**config.mk**
```make
export PLATFORM = ihp-sg13g2
export DESIGN_NAME = gate_alu_pipe
export DESIGN_NICKNAME = d
export VERILOG_FILES = /design/src/rtl/gate_pkg.sv /design/src/rtl/gate_pipe_reg.sv /design/src/rtl/gate_alu_pipe.sv
export SDC_FILE = /design/constraint.sdc
export NUM_CORES = 1
export LEC_CHECK = 0
export ABC_AREA = 0
export BUFFER_PORTS_ARGS = -buffer_cell sg13g2_buf_2
export CORE_ASPECT_RATIO = 0.7
export CORE_MARGIN = 20
export CORE_UTILIZATION = 40
export DETAILED_ROUTE_END_ITERATION = 10
export PLACE_DENSITY = 0.68
export SLEW_MARGIN = 15
export SYNTH_ARGS = -nofsm -noshare
export SYNTH_HDL_FRONTEND = slang
export SYNTH_SLANG_ARGS = --single-unit
```
**constraint.sdc**
```tcl
create_clock -name clk -period 2.6 [get_ports clk]
set_input_delay 0.65 -clock clk [delete_from_list [all_inputs] [get_ports clk]]
set_output_delay 0.65 -clock clk [all_outputs]
set_load 0.03 [all_outputs]
```
**src/rtl/gate_pkg.sv**
```systemverilog
// Shared types for the gate ALU pipeline: operation encoding and result flag bundle.
package gate_pkg;

  localparam int unsigned OP_W = 3;

  typedef enum logic [OP_W-1:0] {
    OP_AND    = 3'd0,
    OP_OR     = 3'd1,
    OP_XOR    = 3'd2,
    OP_NAND   = 3'd3,
    OP_NOR    = 3'd4,
    OP_XNOR   = 3'd5,
    OP_NOT_A  = 3'd6,
    OP_PASS_A = 3'd7
  } op_e;

  typedef struct packed {
    logic zero;
    logic all_ones;
    logic parity;
  } flags_t;

  localparam int unsigned FLAGS_W = $bits(flags_t);

endpackage

```
**src/rtl/gate_pipe_reg.sv**
```systemverilog
// One valid/ready pipeline stage: payload register plus valid bit, loads on upstream handshake.
module gate_pipe_reg #(
  parameter int unsigned W = 8
) (
  input  logic         clk,
  input  logic         rst_n,
  input  logic         up_valid,
  output logic         up_ready_c,
  input  logic [W-1:0] up_data,
  output logic         dn_valid,
  input  logic         dn_ready,
  output logic [W-1:0] dn_data
);

  logic load_c;

  // Accept when empty or when the current beat leaves this same cycle.
  assign up_ready_c = !dn_valid || dn_ready;
  assign load_c     = up_valid && up_ready_c;

  always_ff @(posedge clk or negedge rst_n) begin
    if (!rst_n) begin
      dn_valid <= 1'b0;
      dn_data  <= '0;
    end else if (load_c) begin
      dn_valid <= 1'b1;
      dn_data  <= up_data;
    end else if (dn_ready) begin
      dn_valid <= 1'b0;
    end
  end

endmodule

```
**src/rtl/gate_alu_pipe.sv**
```systemverilog
// Two-stage valid/ready bitwise logic unit with result flags and a saturating result counter.
module gate_alu_pipe
  import gate_pkg::*;
#(
  parameter int unsigned WIDTH = 8,
  parameter int unsigned CNT_W = 16
) (
  input  logic             clk,
  input  logic             rst_n,
  input  logic             in_valid,
  output logic             in_ready,
  input  logic [WIDTH-1:0] a,
  input  logic [WIDTH-1:0] b,
  input  logic [OP_W-1:0]  op,
  output logic             out_valid,
  input  logic             out_ready,
  output logic [WIDTH-1:0] y,
  output logic             y_zero,
  output logic             y_all_ones,
  output logic             y_parity,
  input  logic             cnt_clr,
  output logic [CNT_W-1:0] op_count
);

  localparam int unsigned S1_W = 2 * WIDTH + OP_W;
  localparam int unsigned S2_W = WIDTH + FLAGS_W;

  logic              s1_valid;
  logic [S1_W-1:0]   s1_q;
  logic              s2_ready_c;
  logic [WIDTH-1:0]  s1_a;
  logic [WIDTH-1:0]  s1_b;
  op_e               s1_op;
  logic [WIDTH-1:0]  y_c;
  flags_t            flags_c;
  logic [S2_W-1:0]   s2_q;
  flags_t            s2_flags;

  gate_pipe_reg #(.W(S1_W)) u_stage1 (
    .clk       (clk),
    .rst_n     (rst_n),
    .up_valid  (in_valid),
    .up_ready_c(in_ready),
    .up_data   ({a, b, op}),
    .dn_valid  (s1_valid),
    .dn_ready  (s2_ready_c),
    .dn_data   (s1_q)
  );

  assign s1_a  = s1_q[S1_W-1 -: WIDTH];
  assign s1_b  = s1_q[OP_W +: WIDTH];
  assign s1_op = op_e'(s1_q[OP_W-1:0]);

  // Operation decode on the stage-1 operands.
  always_comb begin
    y_c = '0;
    unique case (s1_op)
      OP_AND:    y_c = s1_a & s1_b;
      OP_OR:     y_c = s1_a | s1_b;
      OP_XOR:    y_c = s1_a ^ s1_b;
      OP_NAND:   y_c = ~(s1_a & s1_b);
      OP_NOR:    y_c = ~(s1_a | s1_b);
      OP_XNOR:   y_c = ~(s1_a ^ s1_b);
      OP_NOT_A:  y_c = ~s1_a;
      OP_PASS_A: y_c = s1_a;
    endcase
  end

  // Flags derive from the same-cycle result so they always match the registered y.
  always_comb begin
    flags_c          = '0;
    flags_c.zero     = ~|y_c;
    flags_c.all_ones = &y_c;
    flags_c.parity   = ^y_c;
  end

  gate_pipe_reg #(.W(S2_W)) u_stage2 (
    .clk       (clk),
    .rst_n     (rst_n),
    .up_valid  (s1_valid),
    .up_ready_c(s2_ready_c),
    .up_data   ({y_c, flags_c}),
    .dn_valid  (out_valid),
    .dn_ready  (out_ready),
    .dn_data   (s2_q)
  );

  assign {y, s2_flags} = s2_q;
  assign y_zero        = s2_flags.zero;
  assign y_all_ones    = s2_flags.all_ones;
  assign y_parity      = s2_flags.parity;

  // Completed-result counter; clear beats a coincident handshake, saturates at all ones.
  always_ff @(posedge clk or negedge rst_n) begin
    if (!rst_n) begin
      op_count <= '0;
    end else if (cnt_clr) begin
      op_count <= '0;
    end else if (out_valid && out_ready && (op_count != {CNT_W{1'b1}})) begin
      op_count <= op_count + CNT_W'(1);
    end
  end

endmodule

```
[Yosys cells after proc, flatten, opt, wreduce, memory -nomap -nowiden]
Index checks and enable logic that the tools add are counted.
Storage, ports and cells
  flip-flop bits (word level): 48
  bits of input ports: 24
  output and inout port bits: 29
  logic and storage cells: 44
Cells by class
  add/subtract/negate cells: 1
  equality and inequality tests: 8
  multiplexer cells: 7
  bitwise gates (word level): 7
  reduce and logical (&&, ||, !) cells: 16
Operator list (number)
  $pmux W8 S8: 1
  $mux W16: 2
  $not A8 Y8: 4
  $add A16 B1 Y16 const B: 1
  $ne A16 B16 Y1 const B: 1
  $eq A3 B3 Y1 const B: 4
  $and A8 B8 Y8: 1
  $or A8 B8 Y8: 1
  $reduce_and A8 Y1: 1
  $reduce_or A8 Y1: 1
  $reduce_xor A8 Y1: 1
  $xor A8 B8 Y8: 1
  $eq A3 B2 Y1 const B: 2
  $reduce_bool A2 Y1: 3
  $logic_and A1 B1 Y1: 4
  $mux W1: 4
  $eq A3 B1 Y1 const B: 1
  $logic_not A1 Y1: 3
  $logic_not A3 Y1: 1
  $logic_or A1 B1 Y1: 2

[Depth between registers and ports, before layout]
Gate-level depths: netlist of the first run.
  depth in word-level cells: 5
  mapped depth: 10
  mapped depth without buffers: 8

[Hierarchy]
From an unflattened synthesis of the first run, not the netlist that was laid out.
Second synthesis, totals
  cells, all modules: 270
  area, all modules: 5051.3 µm²
By module, submodules not included
  gate_alu_pipe: instances 1, cells each 199, area each 2759.7 µm², sequential area each 783.8 µm²
  gate_pipe_reg at u_stage1: instances 1, cells each 44, area each 1444.3 µm², sequential area each 979.8 µm²
  gate_pipe_reg at u_stage2: instances 1, cells each 27, area each 847.3 µm², sequential area each 587.9 µm²

[Least setup slack after synthesis of the first run]
OpenSTA, ideal clock, no wires.
  path kind: input to register
  start: input port out_ready
  end: register u_stage1.dn_data[11]
  setup time: 0.122 ns
  arrival: 1.685 ns
  required time: 2.478 ns
  path slack: 0.793 ns
  cell stages on the path: 5
  path buffers: 2
  cells stage by stage: nand3b_1 > nand2_1 > buf_1 > buf_1 > mux2_1
Between the ends
  longest elaborated chain between the ends: 3
Ends and longest elaborated chain
  start: declaration: line gate_alu_pipe.sv:16  | input logic out_ready,
  $logic_or A1 B1 Y1 (2 in a row): line gate_pipe_reg.sv:18  | assign up_ready_c = !dn_valid || dn_ready;
  $logic_and A1 B1 Y1: line gate_pipe_reg.sv:19  | assign load_c = up_valid && up_ready_c;
  end signal: assignment: line gate_pipe_reg.sv:27  | dn_data <= up_data;
  end: declaration: line gate_pipe_reg.sv:12  | output logic [W-1:0] dn_data
No other way between the ends.
A chain may end at the register's enable or synchronous reset.

[Worst setup path after layout of the first run]
  start: register u_stage1.dn_data[0]
  end: register u_stage2.dn_data[2]
Between the ends
  longest elaborated chain between the ends: 4
  elaborated cells between the ends (all ways): 11
  those cells by class: eq/ne (7); mux (1); reduce/logical (3)
Ends and longest elaborated chain
  $eq A3 B3 Y1 (tied with other cells): line gate_alu_pipe.sv:57  | unique case (s1_op)
  $pmux W8 S8 *: line gate_alu_pipe.sv:57
  $reduce_or A8 Y1 *: line gate_alu_pipe.sv:72  | flags_c.zero = ~|y_c;
  $logic_not A1 Y1 *: line gate_alu_pipe.sv:72
  end signal: assignment: line gate_pipe_reg.sv:27
  end: declaration: line gate_pipe_reg.sv:12
Mark *: on every way between the ends. The rest lies on a longest branch, timed or not.

==> flow_metrics.tcl, run 1 <==
set metrics [dict create \
    drt_iter0_drc 126 \
    drc 0 \
    p_leak_nw 394.5 \
    grt_first_pass_wirelength_mm 14.41 \
    peakVddDrop_uv 2818 \
    worst_pin_slew_ns 0.3580 \
    n_antenna_cell 0 \
    switchingPower_mw 0.4654 \
    multi_input_area_mm2 0.002263 \
    viasPerCell 6.074 \
    register_area_mm2 0.002351 \
    clockBufferDepth 2 \
    core-area_mm2 0.01127 \
    antenna_found_initial 0 \
    holdCritPathClass "flip-flop to flip-flop" \
    syn_area_mm2 0.004743 \
    dr_wl_metal3_mm 4.038 \
    whs_endpoint "u_stage2.dn_data[0]" \
    die_area_mm2 0.02231 \
    grtUsageTotal 0.05687 \
    skew_ns 0.009285 \
    via_count 2065 \
    setup_tns_ns 0 \
    worstPathMaxFanout 8 \
    status "finished clean" \
    die_h_um 131.1 \
    postCtsHoldBufs 0 \
    synth_fp_nets 295 \
    clock_latency_ns 0.24 \
    initial_utilization 0.4209 \
    yosys_warnings 1 \
    cap_viol_max_count 0 \
    drive_above_1_share 0.1941 \
    cts-root-buf "buf_4" \
    ys_types 28 \
    port_buffers 52 \
    postCtsSetupBuffers 0 \
    p_int_mw 1.453 \
    numClockSinks 48 \
    fmax_ghz 0.5938 \
    wl_metal4_um 78 \
    well_tap_count 0 \
    yosysTopAreaCellShare 0.4958 \
    ant_nets 0 \
    pre_cts_slack_ns 0.9225 \
    ios 53 \
    finalCriticalPeriod_ns 1.684 \
    cp.required_ns 2.72 \
    h-tree-depth 3 \
    slew_violations 0 \
    final-hold-violation-count 0 \
    route.detailed.wl_per_inst_um 26.20 \
    timing.final.crit_share 0.6477 \
    slew_headroom 0.8572 \
    fillerInstances 663 \
    die_w_um 170.2 \
    ys_seq_area_frac 0.4958 \
    setup_violations 0 \
    clk_pin_slew_ns 0.05 \
    cts_tree "done" \
    gp_congestion 0.4853 \
    area_growth_pct 13.85 \
    critPathArrivalTime_ns 1.80 \
    grt_max_degree 9 \
    endpoint_kind "flip-flop" \
    synth.area.top_cells "dfrbpq_1, mux2_1, a21oi_1" \
    first_pass_iters 4 \
    wl_metal2_mm 4.792 \
    rows 23 \
    grt_pass1_vias 2170 \
    powerDensity_mw_per_mm2 355.3 \
    path_class "flip-flop to flip-flop" \
    seqPwrFrac 0.618 \
    rsz0062_at_grt "no" \
    nets 366 \
    worstHoldStart "u_stage2.dn_data[0]" \
    p_clk_frac 0.150 \
    numCtsBuffers 9 \
    critPathLaunchType "flip-flop" \
    netlist_instances 271 \
    setup_ws_ns 0.9159 \
    swShare 0.2426 \
    overflow 0 \
    r2r_start "u_stage1.dn_data[0]" \
    reg2reg_slack_ns 0.92 \
    rr_endpoint "u_stage2.dn_data[2]" \
    wl_mm 8.908 \
    r2r_cells 10 \
    hold-path-cell-count 2 \
    cts_resized 0 \
    hpwl_mm 6.830 \
    syn_avg_cell_area_um2 17.50 \
    yosys.area.top_type "dfrbpq_1" \
    drv_fanout 0 \
    ys_seq_elements 48 \
    pwr-share-comb 0.232 \
]
[sequential cells by signal, indices dropped and copies added (netlist names)]
register / cells
op_count: 16
u_stage1.dn_data: 19
u_stage1.dn_valid: 1
u_stage2.dn_data: 11
u_stage2.dn_valid: 1
[power groups by stage]
stage	Clock, mW	Sequential, mW	Combinational, mW
after detailed placement	0	1.20	0.448
after global placement	0	1.20	0.438
after global routing	0.325	1.20	0.494
final	0.288	1.19	0.445
after CTS	0.298	1.19	0.451
after floorplan	0	1.24	0.268
[how the worst max path moves through the flow]
stage,startpoint,endpoint,slack (ns),depth (start not counted)
floorplan,out_ready,u_stage1.dn_data[11],0.79,5
global placement,out_ready,in_ready,0.93,3
detailed placement,out_ready,in_ready,0.92,3
CTS,u_stage1.dn_data[0],u_stage2.dn_data[2],0.91,10
global route,u_stage1.dn_data[0],u_stage2.dn_data[2],0.77,10
finish,u_stage1.dn_data[0],u_stage2.dn_data[2],0.92,10
[stage by stage]
| step | instance area, um2 | instances | power, mW | hold WS [ns] | util |
|---|---|---|---|---|---|
| after global routing | 5400 | 340 | 2.015 | 0.3031 | 0.4792 |
| after global placement | 5269 | 331 | 1.635 | 0.2770 | 0.4676 |
| after detailed placement | 5269 | 331 | 1.647 | 0.2761 | 0.4676 |
| final | 5400 | 340 | 1.919 | 0.2842 | 0.4792 |
| after floorplan | 4743 | 271 | 1.503 | 0.2735 | - |
| after CTS | 5400 | 340 | 1.937 | 0.2888 | 0.4792 |
[cell type report]
class	count	area share
flip-flops and latches	48	0.4355
multi-input cells	205	0.4190
repair buffers	73	0.1163
clock buffers	9	0.02419
inverters	5	0.005040
[logic make-up (layout without fill, tap and decap cells)]
family | Yosys count | count (layout) | synth area share
buffers and inverters | 18 | 87 | 0.02716
DFF | 48 | 48 | 0.4958
muxes | 25 | 25 | 0.09564
xor gates and xnor gates | 20 | 20 | 0.06121
and+or+nand+nor | 128 | 128 | 0.2563
AOI/OAI and AO/OA | 32 | 32 | 0.06389
[routing by layer]
layer / track usage / vias up / share of wire
Metal5: 0 / - / 0
Metal4: 0 / 0 / 0.0088
Metal3: 0.09148 / 28 / 0.45
Metal2: 0.1415 / 915 / 0.54
Metal1: - / 1122 / -
[synthesized netlist by cell type (all sizes together)]
library cell  count
xnor2            11
nor3              1
o21ai            10
a221oi            1
and2              2
mux2             25
nand2            19
a21o              2
or3               8
nor2             24
dfrbpq           48
xor2              9
nor2b             9
and4              3
nand3b            1
and3             10
nand3             7
nor4             11
nand4            12
buf              13
or2              10
nand2b           11
inv               5
a21oi            19
[placed cells by master, fill, tap and decap left out, types with 10 or more instances in the layout]
cell type | Yosys | final
buf_1 | 9 | 19
mux2_1 | 25 | 25
nor2_1 | 23 | 23
nand4_1 | 12 | 12
or2_1 | 10 | 10
dfrbpq_1 | 48 | 48
xnor2_1 | 11 | 11
nor4_1 | 11 | 11
buf_2 | 4 | 54
o21ai_1 | 10 | 10
a21oi_1 | 19 | 19
nand2b_1 | 11 | 11
nand2_1 | 19 | 19
[worst max-delay path: stages (launching register included)]
cell and delay [ns]:
dfrbpq_1 0.25, buf_1 0.17, inv_1 0.09, buf_1 0.15
or3_1 0.18, nand4_1 0.06, nand2b_1 0.16, nor4_1 0.17
nand2_1 0.08, nor4_1 0.15, a21o_1 0.10
Power figures use the tool's default switching activity.
==> run 2, diff against run 1 <==
--- a/config.mk
+++ b/config.mk
@@ -11,7 +11,7 @@
 export CORE_MARGIN = 20
 export CORE_UTILIZATION = 40
 export DETAILED_ROUTE_END_ITERATION = 10
-export PLACE_DENSITY = 0.68
+export PLACE_DENSITY = 0.71
 export SLEW_MARGIN = 15
 export SYNTH_ARGS = -nofsm -noshare
 export SYNTH_HDL_FRONTEND = slang
==> constraint.sdc (replaced) <==
create_clock -name clk -period 1.4 [get_ports clk]
set_input_delay 0.35 -clock clk [delete_from_list [all_inputs] [get_ports clk]]
set_output_delay 0.35 -clock clk [all_outputs]
set_load 0.03 [all_outputs]
==> run 2 against run 1 <==
Against the previous run:
- final cell count is 9.1% higher
- first-iteration DRC count grew 12%
- fmax increased by 25%
- die area stayed put
- utilization rose by 2.7 points
- sequential share of layout area decreased by 2.1 points
- combinational power rose by 98%
- global-route usage down 0.11 points
- critical endpoint is now u_stage2.dn_data[0]
- largest cell class unchanged
==> flow_metrics.tcl, run 2 (synthesis gave the netlist of run 1 again) <==
set metrics [dict create \
    nets 390 \
    timing.final.crit_share 0.9623 \
    path_class "flip-flop to flip-flop" \
    rows 23 \
    worst_pin_slew_ns 0.2363 \
    h-tree-depth 3 \
    cts-root-buf "buf_4" \
    clk_pin_slew_ns 0.05 \
    clockBufferDepth 2 \
    final_common_cell "buf_2" \
    rsz0062_at_grt "yes" \
    reg2reg_slack_ns 0.05 \
    wl_mm 8.973 \
    finalCriticalPeriod_ns 1.347 \
    p_leak_nw 375.8 \
    die_h_um 131.1 \
    peakVddDrop_uv 8740 \
    setup_ws_ns 0.05272 \
    fillerInstances 660 \
    drc 0 \
    fmax_ghz 0.7422 \
    cap_viol_max_count 0 \
    n_antenna_cell 0 \
    cts_tree "done" \
    grt_first_pass_wirelength_mm 14.19 \
    pre_cts_slack_ns 0.02566 \
    most-common-layout-cells "buf_2, dfrbpq_1, buf_1, mux2_1, nor2_1" \
    status "finished clean" \
    grtUsageTotal 0.05581 \
    critPathLaunchType "flip-flop" \
    hpwl_mm 6.935 \
    place_inst 351 \
    postCtsHoldBufs 0 \
    overflow 0 \
    numClockSinks 48 \
    endpoint_kind "flip-flop" \
    holdCritPathClass "primary input to flip-flop" \
    drv_fanout 0 \
    route.detailed.wl_per_inst_um 24.19 \
    worstPathMaxFanout 7 \
    core-area_mm2 0.01127 \
    clock_latency_ns 0.24 \
    slew_headroom 0.9058 \
    gp_congestion 0.4881 \
    ant_nets 0 \
    port_buffers 52 \
    die_w_um 170.2 \
    grt_pass1_vias 2274 \
    final_cells 371 \
    numCtsBuffers 9 \
    largest_reg_flops 19 \
    grt_max_degree 9 \
    ios 53 \
    well_tap_count 0 \
    critPathArrivalTime_ns 1.46 \
    viasPerCell 5.792 \
    skew_ns 0.007660 \
    powerDensity_mw_per_mm2 647.4 \
    setup_violations 0 \
    antenna_found_initial 0 \
    area_growth_pct 20.16 \
    slew_violations 0 \
    initial_utilization 0.4209 \
    drt_iter0_drc 141 \
    die_area_mm2 0.02231 \
    biggestRegsByFlops "u_stage1.dn_data (19), op_count (16), u_stage2.dn_data (11)" \
    final-hold-violation-count 0 \
    via_count 2149 \
    drive_above_1_share 0.2345 \
    regMostFlops "u_stage1.dn_data" \
    first_pass_iters 4 \
    cp.required_ns 1.51 \
]
==> run 2: final timing paths <==
kind,from,endpoint,depth (start not counted)
setup / recovery,u_stage1.dn_data[1],u_stage2.dn_data[0],9
hold / removal,in_valid,u_stage1.dn_valid,2
setup reg to reg,u_stage1.dn_data[1],u_stage2.dn_data[0],9
hold reg to reg,u_stage2.dn_data[6],u_stage2.dn_data[6],2
max in group asynchronous,rst_n,op_count[2],3
min in group asynchronous,rst_n,u_stage2.dn_data[3],1
==> run 2: final cells by class <==
| type | instances | area, um2 | area share |
|---|---|---|---|
| Timing Repair Buffer | 97 | 845.5 | 0.1484 |
| Sequential cell | 48 | 2361 | 0.4142 |
| Clock buffer | 16 | 181.4 | 0.03184 |
| Inverter | 5 | 29.03 | 0.005094 |
| Multi-Input combinational cell | 205 | 2283 | 0.4005 |
==> run 2: power breakdown <==
part / switching [mW] / internal [mW]
combinational: 0.462 / 0.421
clock: 0.312 / 0.292
sequential: 0.114 / 2.09
total: 0.888 / 2.80
==> run 2: critical path: stages (launching register included) <==
cell	delay [ns]
dfrbpq_2	0.21
or2_2	0.19
buf_1	0.10
a21oi_1	0.07
nor4_1	0.05
nand2b_1	0.17
xnor2_1	0.14
xnor2_1	0.11
xnor2_1	0.10
o21ai_1	0.07
==> run 2: per-layer routing <==
metal,share of wire,GRT usage,wire (um),vias up
Metal1,-,-,-,1178
Metal2,0.52,0.1299,4708,943
Metal3,0.47,0.09667,4173,28
Metal4,0.010,0,90,0
Metal5,0,0,0,-
==> run 2: per-stage QoR <==
step	instance area [um2]	TNS [ns]	total power [mW]	hold WS, ns	util
floorplan	4754	-0.01311	2.795	0.2735	-
global placement	5456	0	3.076	0.2818	0.4842
detailed placement	5456	0	3.094	0.2787	0.4842
CTS	5637	0	3.698	0.2646	0.5003
global route	5699	-0.06024	3.850	0.2597	0.5058
finish	5699	0	3.690	0.2758	0.5058
==> run 2: timing repair <==
item,CTS,global route
gates resized for setup,0,10
setup endpoints to repair,0,10
setup buffers,0,4
==> run 3, diff against run 2 <==
--- a/config.mk
+++ b/config.mk
@@ -9,10 +9,9 @@
 export BUFFER_PORTS_ARGS = -buffer_cell sg13g2_buf_2
 export CORE_ASPECT_RATIO = 0.7
 export CORE_MARGIN = 20
-export CORE_UTILIZATION = 40
+export CORE_UTILIZATION = 30
 export DETAILED_ROUTE_END_ITERATION = 10
-export PLACE_DENSITY = 0.71
-export SLEW_MARGIN = 15
+export PLACE_DENSITY = 0.57
 export SYNTH_ARGS = -nofsm -noshare
 export SYNTH_HDL_FRONTEND = slang
 export SYNTH_SLANG_ARGS = --single-unit
==> run 3 against run 2 <==
Against the previous run:
- clock skew fell by 0.0014 ns
- non-clock buffer count rose by 6
- first-iteration DRC count fell by 16%
- fmax rose by 0.30%
- worst setup slack improved by 0.0040 ns
- critical path type unchanged
- via count rose by 2.3%
- clock power rose by 46%
- final cell count rose by 1.6%
- routed wire length rose by 6.6%
- die area rose by 24%
- sequential power barely moved
- utilization fell by 11 points
==> flow_metrics.tcl, run 3 (synthesis gave the netlist of run 1 again) <==
set metrics [dict create \
    finalCriticalPeriod_ns 1.343 \
    die_h_um 145.2 \
    clock_latency_ns 0.18 \
    rows 27 \
    whs_endpoint "u_stage2.dn_data[0]" \
    clockBufferDepth 2 \
    slew_headroom 0.8768 \
    worstHoldStart "u_stage2.dn_data[0]" \
    wl_mm 9.568 \
    setup_tns_ns 0 \
    overflow 0 \
    most-common-layout-cells "buf_2, buf_1, dfrbpq_1, mux2_1" \
    numCtsBuffers 9 \
    gp_congestion 0.4833 \
    antenna_found_initial 0 \
    grt_max_degree 9 \
    drv_fanout 0 \
    hpwl_mm 7.393 \
    peakVddDrop_uv 5198 \
    cp.required_ns 1.46 \
    well_tap_count 0 \
    ios 53 \
    route.detailed.wl_per_inst_um 25.38 \
    critPathArrivalTime_ns 1.40 \
    slew_violations 0 \
    fin_util 0.3925 \
    die_w_um 190.3 \
    path_class "flip-flop to flip-flop" \
    grtUsageTotal 0.04687 \
    regMostFlops "u_stage1.dn_data" \
    nets 396 \
    final-hold-violation-count 0 \
    initial_utilization 0.3103 \
    port_buffers 52 \
    grt_pass1_vias 2326 \
    core-area_mm2 0.01528 \
    cts-root-buf "buf_8" \
    largest_reg_flops 19 \
    timing.final.crit_share 0.9595 \
    grt_first_pass_wirelength_mm 14.90 \
    skew_ns 0.006211 \
    reg2reg_slack_ns 0.06 \
    worst_pin_slew_ns 0.3090 \
    area_growth_pct 26.47 \
    fillerInstances 981 \
    critPathLaunchType "flip-flop" \
    biggestRegsByFlops "u_stage1.dn_data (19), op_count (16), u_stage2.dn_data (11)" \
    viasPerCell 5.833 \
    h-tree-depth 3 \
    worstPathMaxFanout 8 \
    endpoint_kind "flip-flop" \
    clk_pin_slew_ns 0.03 \
    drt_iter0_drc 118 \
    r2r_start "u_stage1.dn_data[0]" \
    status "finished clean" \
    via_count 2199 \
    holdCritPathClass "flip-flop to flip-flop" \
    powerDensity_mw_per_mm2 679.1 \
    cap_viol_max_count 0 \
    hold-path-cell-count 2 \
    p_leak_nw 609.4 \
    r2r_cells 9 \
    drc 0 \
    die_area_mm2 0.02763 \
    fmax_ghz 0.7444 \
    final_common_cell "buf_2" \
    rr_endpoint "u_stage2.dn_data[2]" \
    cts_tree "done" \
    rsz0062_at_grt "yes" \
    n_antenna_cell 0 \
    numClockSinks 48 \
    ant_nets 0 \
    first_pass_iters 4 \
    setup_violations 0 \
    drive_above_1_share 0.2732 \
]
[run 3: metal layers]
| layer | routed length (um) | global-route usage | vias up |
|---|---|---|---|
| Metal2 | 5034 | 0.1133 | 962 |
| Metal4 | 163 | 0 | 2 |
| Metal3 | 4367 | 0.07799 | 39 |
| Metal5 | 2 | 0 | - |
| Metal1 | - | - | 1196 |
[run 3: metrics by stage]
stage | worst slack (ns) | instance area (um2) | std cells | hold WS [ns] | total power [mW]
floorplan | -0.01311 | 4754 | 271 | 0.2735 | 2.795
global placement | 0.01830 | 5492 | 349 | 0.2821 | 3.114
detailed placement | -0.02792 | 5492 | 349 | 0.2855 | 3.121
CTS | 0.001403 | 5773 | 367 | 0.2954 | 4.025
global route | -0.06248 | 5998 | 377 | 0.3075 | 4.271
finish | 0.05671 | 5998 | 377 | 0.2917 | 4.073
[run 3: final cells by class]
type / instances / area (um2) / share of cell area
flip-flops and latches: 48 / 2362 / 0.3938
clock buffers: 16 / 263.1 / 0.04386
repair buffers: 103 / 987.0 / 0.1645
inverters: 5 / 29.03 / 0.004840
multi-input cells: 205 / 2357 / 0.3929
[run 3: worst max-delay path, stage by stage, from the launching register on]
cell	delay (ns)
dfrbpq_2	0.20
inv_2	0.05
buf_2	0.12
or3_1	0.16
nand4_1	0.05
nand2b_1	0.12
nor4_2	0.16
nand2_1	0.11
nor4_2	0.15
a21o_1	0.09
[run 3: power breakdown]
| group | switching (mW) | internal [mW] |
|---|---|---|
| clock | 0.356 | 0.529 |
| combinational | 0.486 | 0.483 |
| sequential | 0.122 | 2.10 |
| total | 0.964 | 3.11 |
[run 3: timing repair]
action                                  CTS  global route
endpoints found under the setup margin    2            11
pin swaps                                 0            14
hold buffers                              0             0
gates resized for setup                   2            26
setup buffers                             2            10
[run 3: worst max path at each step]
stage                                   start  slack (ns)  depth (start not counted)                  end
after floorplan                   op_count[2]       -0.01                          8         op_count[12]
after global placement    u_stage1.dn_data[0]        0.02                          9  u_stage2.dn_data[2]
after detailed placement  u_stage1.dn_data[0]       -0.03                          9  u_stage2.dn_data[2]
after CTS                 u_stage1.dn_data[1]       0.001                         10  u_stage2.dn_data[0]
after global routing      u_stage1.dn_data[1]       -0.06                         10  u_stage2.dn_data[1]
final                     u_stage1.dn_data[0]        0.06                          9  u_stage2.dn_data[2]
